==> config.mk <==
export PLATFORM = asap7
export DESIGN_NAME = sweep_check_ctrl
export DESIGN_NICKNAME = d
export VERILOG_FILES = /design/src/rtl/sweep_check_pkg.sv /design/src/rtl/sync_edge.sv /design/src/rtl/sweep_check_ctrl.sv
export SDC_FILE = /design/constraint.sdc
export NUM_CORES = 1
export LEC_CHECK = 0
export BUFFER_PORTS_ARGS = -buffer_cell BUFx2_ASAP7_75t_R
export CORE_MARGIN = 1.5
export CORE_UTILIZATION = 62
export CORNER = TC
export DETAILED_ROUTE_END_ITERATION = 8
export PLACE_DENSITY = 0.87
export SETUP_SLACK_MARGIN = 10.0
export SLEW_MARGIN = 30
export SYNTH_ARGS = -nofsm -noshare
export SYNTH_HDL_FRONTEND = slang
export SYNTH_SLANG_ARGS = --single-unit
==> constraint.sdc <==
# times in ps, capacitances in fF
create_clock -name clk -period 550 [get_ports clk]
set_input_delay 110 -clock clk [delete_from_list [all_inputs] [get_ports clk]]
set_output_delay 110 -clock clk [all_outputs]
set_load 3 [all_outputs]
==> src/rtl/sweep_check_pkg.sv <==
// Shared types and constants for the logic-implementation sweep checker.
package sweep_check_pkg;

    localparam int unsigned NUM_VEC = 16;
    localparam int unsigned VEC_W   = 4;
    localparam int unsigned CNT_W   = 5;
    localparam int unsigned DWELL_W = 8;
    localparam int unsigned MASK_W  = 3;

    // mismatch_mask bit positions
    localparam int unsigned MASK_NAIVE_MINTERM   = 0;
    localparam int unsigned MASK_NAIVE_MAXTERM   = 1;
    localparam int unsigned MASK_MINTERM_MAXTERM = 2;

    typedef enum logic [1:0] {
        IDLE  = 2'd0,
        APPLY = 2'd1,
        CHECK = 2'd2,
        DONE  = 2'd3
    } state_t;

endpackage

==> src/rtl/sync_edge.sv <==
// Two-flop synchroniser with a rising-edge pulse; usable for any button input.
module sync_edge (
    input  logic clk,
    input  logic rst,
    input  logic async_in,
    output logic rise_c
);

    logic s1_q, s2_q, s3_q;
    logic s1_d, s2_d, s3_d;

    // Synchroniser chain plus previous-value flop
    always_comb begin
        s1_d   = async_in;
        s2_d   = s1_q;
        s3_d   = s2_q;
        rise_c = s2_q & ~s3_q;
    end

    // Flop update, async active-high reset
    always_ff @(posedge clk or posedge rst) begin
        if (rst) begin
            s1_q <= 1'b0;
            s2_q <= 1'b0;
            s3_q <= 1'b0;
        end else begin
            s1_q <= s1_d;
            s2_q <= s2_d;
            s3_q <= s3_d;
        end
    end

endmodule

==> src/rtl/sweep_check_ctrl.sv <==
// Self-test sequencer: sweeps A..D through all 16 vectors, compares the three
// Y outputs per vector and reports pass/fail, first failure and minterm count.
// Optional macro STOP_ON_FAIL_EN: end the sweep at the first mismatching vector.
module sweep_check_ctrl #(
    parameter int unsigned DWELL   = 4,
    parameter int unsigned NUM_VEC = 16
) (
    input  logic       clk,
    input  logic       rst,
    input  logic       start,
    input  logic       y_naive,
    input  logic       y_minterm,
    input  logic       y_maxterm,
    output logic [3:0] vec,
    output logic       busy,
    output logic       done,
    output logic       pass,
    output logic       fail,
    output logic [3:0] fail_vec,
    output logic [2:0] mismatch_mask,
    output logic [4:0] ones_count
);

    import sweep_check_pkg::*;

    localparam logic [VEC_W-1:0]   LAST_VEC  = VEC_W'(NUM_VEC - 1);
    localparam logic [DWELL_W-1:0] DWELL_END = DWELL_W'(DWELL - 1);

    state_t              state_q, state_d;
    logic [VEC_W-1:0]    vec_q, vec_d;
    logic [DWELL_W-1:0]  dwell_q, dwell_d;
    logic                busy_q, busy_d;
    logic                done_q, done_d;
    logic                pass_q, pass_d;
    logic                fail_q, fail_d;
    logic                fail_seen_q, fail_seen_d;
    logic [VEC_W-1:0]    fail_vec_q, fail_vec_d;
    logic [MASK_W-1:0]   mask_q, mask_d;
    logic [CNT_W-1:0]    ones_q, ones_d;

    logic                rise_c;
    logic                agree_c;
    logic                term_c;
    logic [MASK_W-1:0]   mask_now_c;

    sync_edge u_start_sync (
        .clk      (clk),
        .rst      (rst),
        .async_in (start),
        .rise_c   (rise_c)
    );

    // Next-state and registered-output logic
    always_comb begin
        state_d     = state_q;
        vec_d       = vec_q;
        dwell_d     = dwell_q;
        busy_d      = busy_q;
        done_d      = done_q;
        pass_d      = pass_q;
        fail_d      = fail_q;
        fail_seen_d = fail_seen_q;
        fail_vec_d  = fail_vec_q;
        mask_d      = mask_q;
        ones_d      = ones_q;
        term_c      = 1'b0;

        agree_c = (y_naive == y_minterm) && (y_naive == y_maxterm);
        mask_now_c = '0;
        mask_now_c[MASK_NAIVE_MINTERM]   = y_naive ^ y_minterm;
        mask_now_c[MASK_NAIVE_MAXTERM]   = y_naive ^ y_maxterm;
        mask_now_c[MASK_MINTERM_MAXTERM] = y_minterm ^ y_maxterm;

        case (state_q)
            IDLE, DONE: begin
                if (rise_c) begin
                    state_d     = APPLY;
                    vec_d       = '0;
                    dwell_d     = '0;
                    busy_d      = 1'b1;
                    done_d      = 1'b0;
                    pass_d      = 1'b0;
                    fail_d      = 1'b0;
                    fail_seen_d = 1'b0;
                    fail_vec_d  = '0;
                    mask_d      = '0;
                    ones_d      = '0;
                end
            end
            APPLY: begin
                dwell_d = dwell_q + DWELL_W'(1);
                if (dwell_q == DWELL_END) begin
                    state_d = CHECK;
                end
            end
            CHECK: begin
                term_c = (vec_q == LAST_VEC);
                if (agree_c) begin
                    ones_d = ones_q + CNT_W'(y_naive);
                end else if (!fail_seen_q) begin
                    fail_seen_d = 1'b1;
                    fail_vec_d  = vec_q;
                    mask_d      = mask_now_c;
`ifdef STOP_ON_FAIL_EN
                    term_c      = 1'b1;
`endif
                end
                if (term_c) begin
                    state_d = DONE;
                    busy_d  = 1'b0;
                    done_d  = 1'b1;
                    pass_d  = ~fail_seen_d;
                    fail_d  = fail_seen_d;
                end else begin
                    state_d = APPLY;
                    vec_d   = vec_q + VEC_W'(1);
                    dwell_d = '0;
                end
            end
            default: begin
                state_d = IDLE;
            end
        endcase
    end

    // State and output registers
    always_ff @(posedge clk or posedge rst) begin
        if (rst) begin
            state_q     <= IDLE;
            vec_q       <= '0;
            dwell_q     <= '0;
            busy_q      <= 1'b0;
            done_q      <= 1'b0;
            pass_q      <= 1'b0;
            fail_q      <= 1'b0;
            fail_seen_q <= 1'b0;
            fail_vec_q  <= '0;
            mask_q      <= '0;
            ones_q      <= '0;
        end else begin
            state_q     <= state_d;
            vec_q       <= vec_d;
            dwell_q     <= dwell_d;
            busy_q      <= busy_d;
            done_q      <= done_d;
            pass_q      <= pass_d;
            fail_q      <= fail_d;
            fail_seen_q <= fail_seen_d;
            fail_vec_q  <= fail_vec_d;
            mask_q      <= mask_d;
            ones_q      <= ones_d;
        end
    end

    assign vec           = vec_q;
    assign busy          = busy_q;
    assign done          = done_q;
    assign pass          = pass_q;
    assign fail          = fail_q;
    assign fail_vec      = fail_vec_q;
    assign mismatch_mask = mask_q;
    assign ones_count    = ones_q;

endmodule

==> results_dict.tcl, run 1 <==
set metrics [dict create \
    wire_per_inst_um 1.63 \
    regToRegSetupSlack_ps 257 \
    cts_setup_buffers 0 \
    num_rows 23 \
    clockBufferDepth 2 \
    power_frac_comb_pct 41.1 \
    insertion_delay_ps 52 \
    vdd_ir_drop_max_mv 2.75 \
    finalWeightedCongestion 0.543 \
    fmax_ghz 3.34 \
    tns_ps 0 \
    syn-cell-area_um2 25.6 \
    dieArea_um2 88.9 \
    start_util_pct 64.7 \
    fin_crit_ps 300 \
    hold_end "u_start_sync.s2_q" \
    post-synth-top-area-cell "DFFASRHQNx1" \
    seq_area_um2 12.9 \
    cp.arrival_ps 190 \
    tightest_slew_ps 98.8 \
    r2r_start "state_q[0]" \
    leakage_nw 21.3 \
    crit_type "flip-flop to output pin" \
    drt_iter0_drc 30 \
    wl_m3_um 239 \
    relSlewSlack_pct 69.1 \
    cp-start-kind "flip-flop" \
    cell_internal_pwr_w 0.000132 \
    post-route-util_pct 77.6 \
    drc 0 \
    hold_viol 0 \
    max-cap-violations 0 \
    fin_crit_sh_pct 54.5 \
    root_buffer "BUFx2" \
    holdPathStages 1 \
    layout.nets 239 \
    p_per_area_nw_per_um2 7240 \
    syn_to_final_growth_pct 19.8 \
    netlist_instances 171 \
    cpPeakStageDelay_ps 82 \
    grt_max_degree 35 \
    cts_tree "done" \
    core_um2 39.6 \
    required_ps 440 \
    slowest_stage "DFFASRHQNx1" \
    clk_pin_slew_ps 29 \
    place_ws_ps 235 \
    ctsResizeCount 0 \
    min-delay-start "u_start_sync.s1_q" \
    drt-total-wl_um 457 \
    final-max-slew-violation-count 0 \
    cts_sinks 34 \
    numPortBuffers 25 \
    fin_ws_ps 250 \
    pwr-share-clk_pct 23.0 \
    die_h_um 9.43 \
    yosysUniqueCellTypes 33 \
    p_sw_share_pct 40.5 \
    skew_ps 5.11 \
    r2r_end "vec[1]" \
    synth-seq-cells 34 \
    p_sw_w 0.0000900 \
    grt_pass1_vias 1675 \
    numCtsBuffers 5 \
    seqPwrFrac_pct 35.9 \
    hpwl_um 357 \
    gr-total-overflow 0 \
    die_x_um 9.43 \
    drive_gt1_share_pct 27.4 \
    num_antenna_cells 0 \
    setup_viol 0 \
    reg2reg_depth 5 \
    crit_chain "INVx1 -> BUFx2" \
    ioPinCount 26 \
    outcome "finished clean" \
    hold_ws_ps 46.2 \
    synth_top_cell_area_share_pct 50.3 \
    htree_levels 2 \
    fillers 205 \
    antenna_left 0 \
    ys_top_cells_by_area "DFFASRHQNx1, AO21x1, AND3x1, INVx1, XOR2x2" \
    hold_path.class "flip-flop to flip-flop" \
    via_count 1772 \
    drtPass1Iterations 3 \
    rsz0062_at_grt "no" \
    cp_max_fo 5 \
    dr_wl_m4_um 53 \
    grt_pass1_wl_um 751 \
    ys_warn_count 1 \
    drt-m2-wl_um 151 \
    grt_use_total_pct 6.67 \
    final_cells 280 \
    cp-end-kind "output pin" \
    hold_buffers 0 \
    yosysSeqAreaShare_pct 50.3 \
    vias_per_cell 6.33 \
    multiInputGateArea_um2 10.8 \
    synth_area_per_cell_um2 0.150 \
    dp.cells 272 \
]
[cells in the mapped netlist, drive strengths merged]
cell       count
DFFASRHQN     34
INV           29
AO21          16
AND3          14
NAND2          9
OR3            9
AND2           7
OAI21          7
XOR2           7
OA21           6
OR4            6
NOR2           5
BUF            4
AND4           3
OR5            3
AND5           2
AOI21          2
OR2            2
AO32           1
AOI22          1
NAND3          1
OA211          1
TIEHI          1
XNOR2          1
[area by class of cell]
| type | instances | area share, % |
|---|---|---|
| Sequential cell | 34 | 42.0 |
| Multi-Input combinational cell | 103 | 35.3 |
| Timing Repair Buffer | 26 | 6.22 |
| Tie cell | 34 | 4.85 |
| Tap cell | 46 | 4.37 |
| Inverter | 29 | 4.32 |
| Clock buffer | 8 | 2.90 |
[registers in the layout, indices dropped and copies added, names as in the netlist]
| signal | count |
|---|---|
| busy | 1 |
| done | 1 |
| dwell_q | 8 |
| fail | 1 |
| fail_seen_q | 1 |
| fail_vec | 4 |
| mismatch_mask | 3 |
| ones_count | 5 |
| pass | 1 |
| state_q | 2 |
| u_start_sync.s1_q | 1 |
| u_start_sync.s2_q | 1 |
| u_start_sync.s3_q | 1 |
| vec | 4 |
[power groups by stage]
stage               Combinational [W]  Sequential, W   Clock, W
CTS                         0.0000913      0.0000797  0.0000513
global placement            0.0000888      0.0000809          0
global route                0.0000955      0.0000807  0.0000538
floorplan                   0.0000848      0.0000786          0
finish                      0.0000913      0.0000798  0.0000511
detailed placement          0.0000910      0.0000816          0
[metal layers]
| layer | global-route usage [%] | part of all wire [%] | vias to the layer above |
|---|---|---|---|
| M7 | 0 | 0 | - |
| M6 | 0 | 0 | 0 |
| M5 | 2.25 | 2.6 | 0 |
| M4 | 2.59 | 12 | 18 |
| M3 | 14.2 | 52 | 128 |
| M2 | 13.3 | 33 | 968 |
| M1 | - | - | 658 |
[critical path: cells and delay by family (launching register included)]
| family | cells | cell delay [ps] |
|---|---|---|
| flip-flops | 1 | 82 |
| buffers and inverters | 2 | 56 |
[cell families after synthesis]
| kind of cell | share of synthesized area (%) |
|---|---|
| buffers and inverters | 7.17 |
| and+or+nand+nor | 23.8 |
| DFF | 50.3 |
| xor gates and xnor gates | 5.12 |
| other | 0.171 |
| AOI/OAI and AO/OA | 13.4 |
[per-stage QoR]
stage               cell area [um^2]  total power [W]
floorplan                       27.1         0.000163
global placement                29.8         0.000170
detailed placement              29.8         0.000173
CTS                             30.7         0.000222
global route                    30.7         0.000230
finish                          30.7         0.000222
[how the worst max path moves through the flow]
stage	from	slack [ps]	endpoint	cells past startpoint
global route	vec[0]	240	vec[0]	2
floorplan	y_naive	259	ones_count[2]	6
detailed placement	y_naive	235	ones_count[2]	6
finish	vec[0]	250	vec[0]	2
CTS	vec[0]	248	vec[0]	2
global placement	y_naive	240	ones_count[2]	6
[layout by cell type, fill, tap and decap left out, drive strengths merged, types with 2 or more instances in the layout]
cell and instances:
AO21 16, OR3 9, BUF 34, OR2 2, OR5 3, OA21 6
AND4 3, DFFASRHQN 34, AND2 7, AOI21 2, AND3 14, NOR2 5
XOR2 7, NAND2 9, AND5 2, TIEHI 34, INV 29, OAI21 7
OR4 6
(Power assumes the default switching activity.)
==> inputs of run 2 (changes only) <==
--- a/config.mk
+++ b/config.mk
@@ -7,10 +7,10 @@
 export LEC_CHECK = 0
 export BUFFER_PORTS_ARGS = -buffer_cell BUFx2_ASAP7_75t_R
 export CORE_MARGIN = 1.5
-export CORE_UTILIZATION = 62
+export CORE_UTILIZATION = 57
 export CORNER = TC
 export DETAILED_ROUTE_END_ITERATION = 8
-export PLACE_DENSITY = 0.87
+export PLACE_DENSITY = 0.81
 export SETUP_SLACK_MARGIN = 10.0
 export SLEW_MARGIN = 30
 export SYNTH_ARGS = -nofsm -noshare
==> constraint.sdc (replaced) <==
# times in ps, capacitances in fF
create_clock -name clk -period 280 [get_ports clk]
set_input_delay 56 -clock clk [delete_from_list [all_inputs] [get_ports clk]]
set_output_delay 56 -clock clk [all_outputs]
set_load 3 [all_outputs]
==> run 2 against run 1 <==
- cell count is 6.8% higher
- highest routed layer unchanged
- flip-flop and latch count stayed put
- clock skew hardly changed
- count of clock-buffer cells in the layout unchanged
- critical path type is now flip-flop to flip-flop
- largest cell class unchanged
- sequential share of layout area is 1.9 points lower
- setup slack worse by 240 ps
- worst hold slack worse by 30 ps
- register-to-register slack lost 240 ps
==> results_dict.tcl, run 2 (same netlist as run 1, synthesis figures left out) <==
set metrics [dict create \
    drt-total-wl_um 461 \
    r2r_end "dwell_q[2]" \
    hold_end "u_start_sync.s1_q" \
    clockBufferDepth 2 \
    seq_area_um2 12.9 \
    p_sw_w 0.000185 \
    cp-start-kind "flip-flop" \
    drt-m2-wl_um 168 \
    max-cap-violations 0 \
    root_buffer "BUFx2" \
    die_x_um 9.70 \
    core_um2 43.0 \
    hpwl_um 352 \
    p_per_area_nw_per_um2 14600 \
    tightest_slew_ps 103 \
    slowest_stage "DFFASRHQNx1" \
    setup_viol 0 \
    crit_type "flip-flop to flip-flop" \
    drt_iter0_drc 46 \
    finalWeightedCongestion 0.518 \
    cpLargestDelayFamily "flip-flops" \
    layout.nets 256 \
    cell_internal_pwr_w 0.000284 \
    crit_path_start "state_q[0]" \
    grt_use_total_pct 6.10 \
    power_frac_comb_pct 49.0 \
    gr-total-overflow 0 \
    p_sw_share_pct 39.4 \
    vdd_ir_drop_max_mv 3.45 \
    clk_pin_slew_ps 32 \
    drive_gt1_share_pct 32.7 \
    cts_sinks 34 \
    htree_levels 2 \
    grt_max_degree 35 \
    vias_per_cell 5.99 \
    outcome "finished clean" \
    hold_viol 0 \
    wl_m3_um 227 \
    dr_wl_m4_um 51 \
    syn_to_final_growth_pct 25.6 \
    ioPinCount 26 \
    fmax_ghz 3.76 \
    holdPathStages 2 \
    fin_crit_sh_pct 95.0 \
    cpPeakStageDelay_ps 68 \
    largest_reg_flops 8 \
    start_util_pct 59.5 \
    insertion_delay_ps 52 \
    cp_max_fo 6 \
    fin_crit_ps 266 \
    via_count 1791 \
    tns_ps 0 \
    numCtsBuffers 5 \
    layout_common_cells "DFFASRHQNx1, TIEHIx1, BUFx2, INVx1, BUFx3" \
    wire_per_inst_um 1.54 \
    cp-end-kind "flip-flop" \
    numPortBuffers 25 \
    drc 0 \
    fin_area_um2 32.2 \
    regMostFlops "dwell_q" \
    required_ps 317 \
    crit_chain "BUFx3 -> XNOR2x1 -> OA21x2 -> OR4x2 -> XOR2x2 -> AND2x2" \
    grt_pass1_vias 1666 \
    cts_tree "done" \
    cp.arrival_ps 303 \
    reg2reg_depth 6 \
    relSlewSlack_pct 67.9 \
    skew_ps 5.15 \
    leakage_nw 23.6 \
    die_h_um 9.70 \
    hold_ws_ps 15.8 \
    fillers 234 \
    placed_area_um2 31.0 \
    multiInputGateArea_um2 10.9 \
    hold_path.class "primary input to flip-flop" \
    dp.cells 287 \
    final-max-slew-violation-count 0 \
    post-route-util_pct 74.7 \
    critical_path_buf_inv_count 1 \
    pwr-share-clk_pct 20.5 \
    num_rows 24 \
    num_antenna_cells 0 \
    rsz0062_at_grt "no" \
    antenna_left 0 \
    seqPwrFrac_pct 30.5 \
    final_cells 299 \
    r2r_start "state_q[0]" \
    drtPass1Iterations 3 \
    min-delay-start "start" \
    grt_pass1_wl_um 764 \
    dieArea_um2 94.1 \
    regToRegSetupSlack_ps 14 \
]
[run 2: cell types whose count changed in the layout (fill, tap and decap cells not counted), sizes merged]
cell	before	now
BUF	34	51
[run 2: layout make-up]
type / instances / share of cell area (%)
Inverter: 29 / 4.13
Tap cell: 48 / 4.35
Clock buffer: 8 / 2.54
Timing Repair Buffer: 43 / 10.5
Sequential cell: 34 / 40.1
Multi-Input combinational cell: 103 / 33.8
Tie cell: 34 / 4.62
[run 2: worst max-delay path by stage]
stage                          endpoint  slack, ps  depth (start not counted)
after floorplan              dwell_q[2]         16                          5
after global placement           vec[1]         12                          5
after detailed placement         vec[1]          6                          5
after CTS                 ones_count[2]         10                          6
after global routing         dwell_q[2]          9                          6
final                        dwell_q[2]         14                          6
[run 2: what timing repair did]
| item | CTS | global route |
|---|---|---|
| pin swaps | 1 | 0 |
| setup buffers | 1 | 2 |
| setup endpoints to repair | 3 | 6 |
| hold buffers | 1 | 0 |
| resized for setup | 1 | 0 |
| endpoints found under the hold margin | 1 | 0 |
[run 2: routing by layer]
layer	GRT usage (%)	up-vias	share of wire (%)
M1	-	693	-
M7	0	-	0
M6	0	0	0
M4	2.43	18	11
M2	13.8	958	36
M5	1.87	0	2.8
M3	11.7	122	49
[run 2: per-stage QoR]
step	setup WS, ps	total power [W]
after detailed placement	6.32	0.000367
after floorplan	16.3	0.000321
final	13.9	0.000469
after global routing	9.21	0.000484
after CTS	10.3	0.000464
after global placement	12.0	0.000365
[run 2: power groups by stage]
| stage | Combinational [W] | Clock [W] | Sequential (W) |
|---|---|---|---|
| CTS | 0.000223 | 0.0000958 | 0.000145 |
| floorplan | 0.000167 | 0 | 0.000154 |
| global placement | 0.000216 | 0 | 0.000149 |
| global route | 0.000239 | 0.000100 | 0.000145 |
| detailed placement | 0.000218 | 0 | 0.000149 |
| finish | 0.000230 | 0.0000960 | 0.000143 |
==> inputs of run 3 (changes only) <==
--- a/config.mk
+++ b/config.mk
@@ -6,10 +6,10 @@
 export NUM_CORES = 1
 export LEC_CHECK = 0
 export BUFFER_PORTS_ARGS = -buffer_cell BUFx2_ASAP7_75t_R
-export CORE_MARGIN = 1.5
 export CORE_UTILIZATION = 57
 export CORNER = TC
 export DETAILED_ROUTE_END_ITERATION = 8
+export GPL_TIMING_DRIVEN = 1
 export PLACE_DENSITY = 0.81
 export SETUP_SLACK_MARGIN = 10.0
 export SLEW_MARGIN = 30
==> run 3 against run 2 <==
- cell area did not move
- total power decreased by 0.71%
- largest power group unchanged
- clock skew decreased by 0.73 ps
- utilization did not move
- worst hold slack improved by 1.4 ps
- flip-flop and latch count unchanged
- via count rose by 1.3%
- fmax grew 0.73%
- clock power decreased by 1%
- combinational power shrank 2%
- non-clock buffer count unchanged
==> results_dict.tcl, run 3 (same netlist as run 1, synthesis figures left out) <==
set metrics [dict create \
    drive_gt1_share_pct 32.7 \
    max-cap-violations 0 \
    r2r_end "dwell_q[2]" \
    seqPwrFrac_pct 31.1 \
    num_rows 24 \
    vdd_ir_drop_max_mv 3.23 \
    regToRegSetupSlack_ps 16 \
    regMostFlops "dwell_q" \
    power_frac_comb_pct 48.6 \
    antenna_left 0 \
    place_ws_ps 7.39 \
    hpwl_um 331 \
    grt_pass1_wl_um 734 \
    p_per_area_nw_per_um2 14500 \
    vias_per_cell 6.07 \
    skew_ps 4.42 \
    gr-total-overflow 0 \
    fin_crit_ps 264 \
    grt_use_total_pct 7.43 \
    drc 0 \
    largest_reg_flops 8 \
    drt_iter0_drc 42 \
    pwr-share-clk_pct 20.3 \
    fin_ws_ps 15.8 \
    r2r_start "state_q[1]" \
    grt_max_degree 35 \
    cp-end-kind "flip-flop" \
    start_util_pct 59.5 \
    via_count 1814 \
    setup_viol 0 \
    die_h_um 8.70 \
    cp.arrival_ps 299 \
    num_antenna_cells 0 \
    min-delay-start "start" \
    numCtsBuffers 5 \
    wl_m3_um 216 \
    top_layer "M5" \
    holdPathStages 2 \
    cts_tree "done" \
    ioPinCount 26 \
    dieArea_um2 75.7 \
    cp_max_fo 6 \
    hold_end "u_start_sync.s1_q" \
    fin_area_um2 32.2 \
    finalWeightedCongestion 0.526 \
    p_sw_w 0.000182 \
    syn_to_final_growth_pct 25.6 \
    rsz0062_at_grt "no" \
    drtPass1Iterations 4 \
    htree_levels 2 \
    fin_crit_sh_pct 94.4 \
    clk_pin_slew_ps 30 \
    core_um2 43.0 \
    tightest_slew_ps 101 \
    hold_ws_ps 17.2 \
    numPortBuffers 25 \
    leakage_nw 23.6 \
    relSlewSlack_pct 68.4 \
    wire_per_inst_um 1.46 \
    placed_area_um2 31.0 \
    fmax_ghz 3.78 \
    reg2reg_depth 5 \
    cp-start-kind "flip-flop" \
    p_sw_share_pct 39.0 \
    tns_ps 0 \
    crit_type "flip-flop to flip-flop" \
    fillers 233 \
    final-max-slew-violation-count 0 \
    layout_common_cells "DFFASRHQNx1, TIEHIx1, BUFx2, INVx1, BUFx3" \
    dr_wl_m4_um 37 \
    cts_sinks 34 \
    required_ps 315 \
    grt_pass1_vias 1649 \
    outcome "finished clean" \
    drt-total-wl_um 437 \
    clockBufferDepth 2 \
    drt-m2-wl_um 170 \
    die_x_um 8.70 \
    post-route-util_pct 74.7 \
    root_buffer "BUFx2" \
    layout.nets 256 \
    hold_path.class "primary input to flip-flop" \
    hold_viol 0 \
    cell_internal_pwr_w 0.000284 \
    insertion_delay_ps 51 \
]
## run 3: cell counts in the layout (fill, tap and decap cells not counted)
Identical to the previous run, type by type.
## run 3: power groups by stage
| stage | combinational [W] | clock (W) | sequential, W |
|---|---|---|---|
| floorplan | 0.000167 | 0 | 0.000154 |
| global placement | 0.000216 | 0 | 0.000149 |
| detailed placement | 0.000217 | 0 | 0.000149 |
| CTS | 0.000224 | 0.0000952 | 0.000145 |
| global route | 0.000236 | 0.0000997 | 0.000146 |
| finish | 0.000226 | 0.0000948 | 0.000145 |
## run 3: worst max-delay path by stage
stage | startpoint | to | slack (ps) | depth (start not counted)
finish | state_q[1] | dwell_q[2] | 16 | 5
global route | state_q[1] | dwell_q[2] | 10 | 5
global placement | state_q[1] | vec[1] | 11 | 5
detailed placement | state_q[1] | vec[1] | 7 | 5
floorplan | state_q[1] | dwell_q[2] | 16 | 5
CTS | state_q[1] | vec[1] | 11 | 5
## run 3: per-stage QoR
| step | power, W | instances |
|---|---|---|
| 5_1_grt | 0.000482 | 299 |
| 2_1_floorplan | 0.000321 | 204 |
| 6_report | 0.000466 | 299 |
| 4_1_cts | 0.000464 | 298 |
| 3_3_place_gp | 0.000365 | 287 |
| 3_5_place_dp | 0.000366 | 287 |
## run 3: worst max-delay path: stages (launching register included)
cell	delay [ps]
DFFASRHQNx1	85
XNOR2x1	34
OA21x2	27
OR4x2	48
XOR2x2	35
AND2x2	19
## run 3: area by class of cell
class	instances	area, um^2	share of cell area (%)
Multi-Input combinational cell	103	10.9	33.8
Tie cell	34	1.49	4.62
Tap cell	48	1.40	4.35
Sequential cell	34	12.9	40.1
Inverter	29	1.33	4.13
Clock buffer	8	0.816	2.54
Timing Repair Buffer	43	3.38	10.5
## run 3: timing repair
action / in CTS / in global routing
resized for setup: 0 / 1
gates cloned: 0 / 0
setup buffers: 2 / 1
hold buffers: 1 / 0
pin swaps: 0 / 3
endpoints found under the hold margin: 1 / 0
setup endpoints to repair: 2 / 6
## run 3: routing by layer
layer	track usage (%)	vias to the layer above
M1	-	693
M2	17.5	1001
M3	14.4	98
M4	2.32	22
M5	2.15	0
M6	0	0
M7	0	-
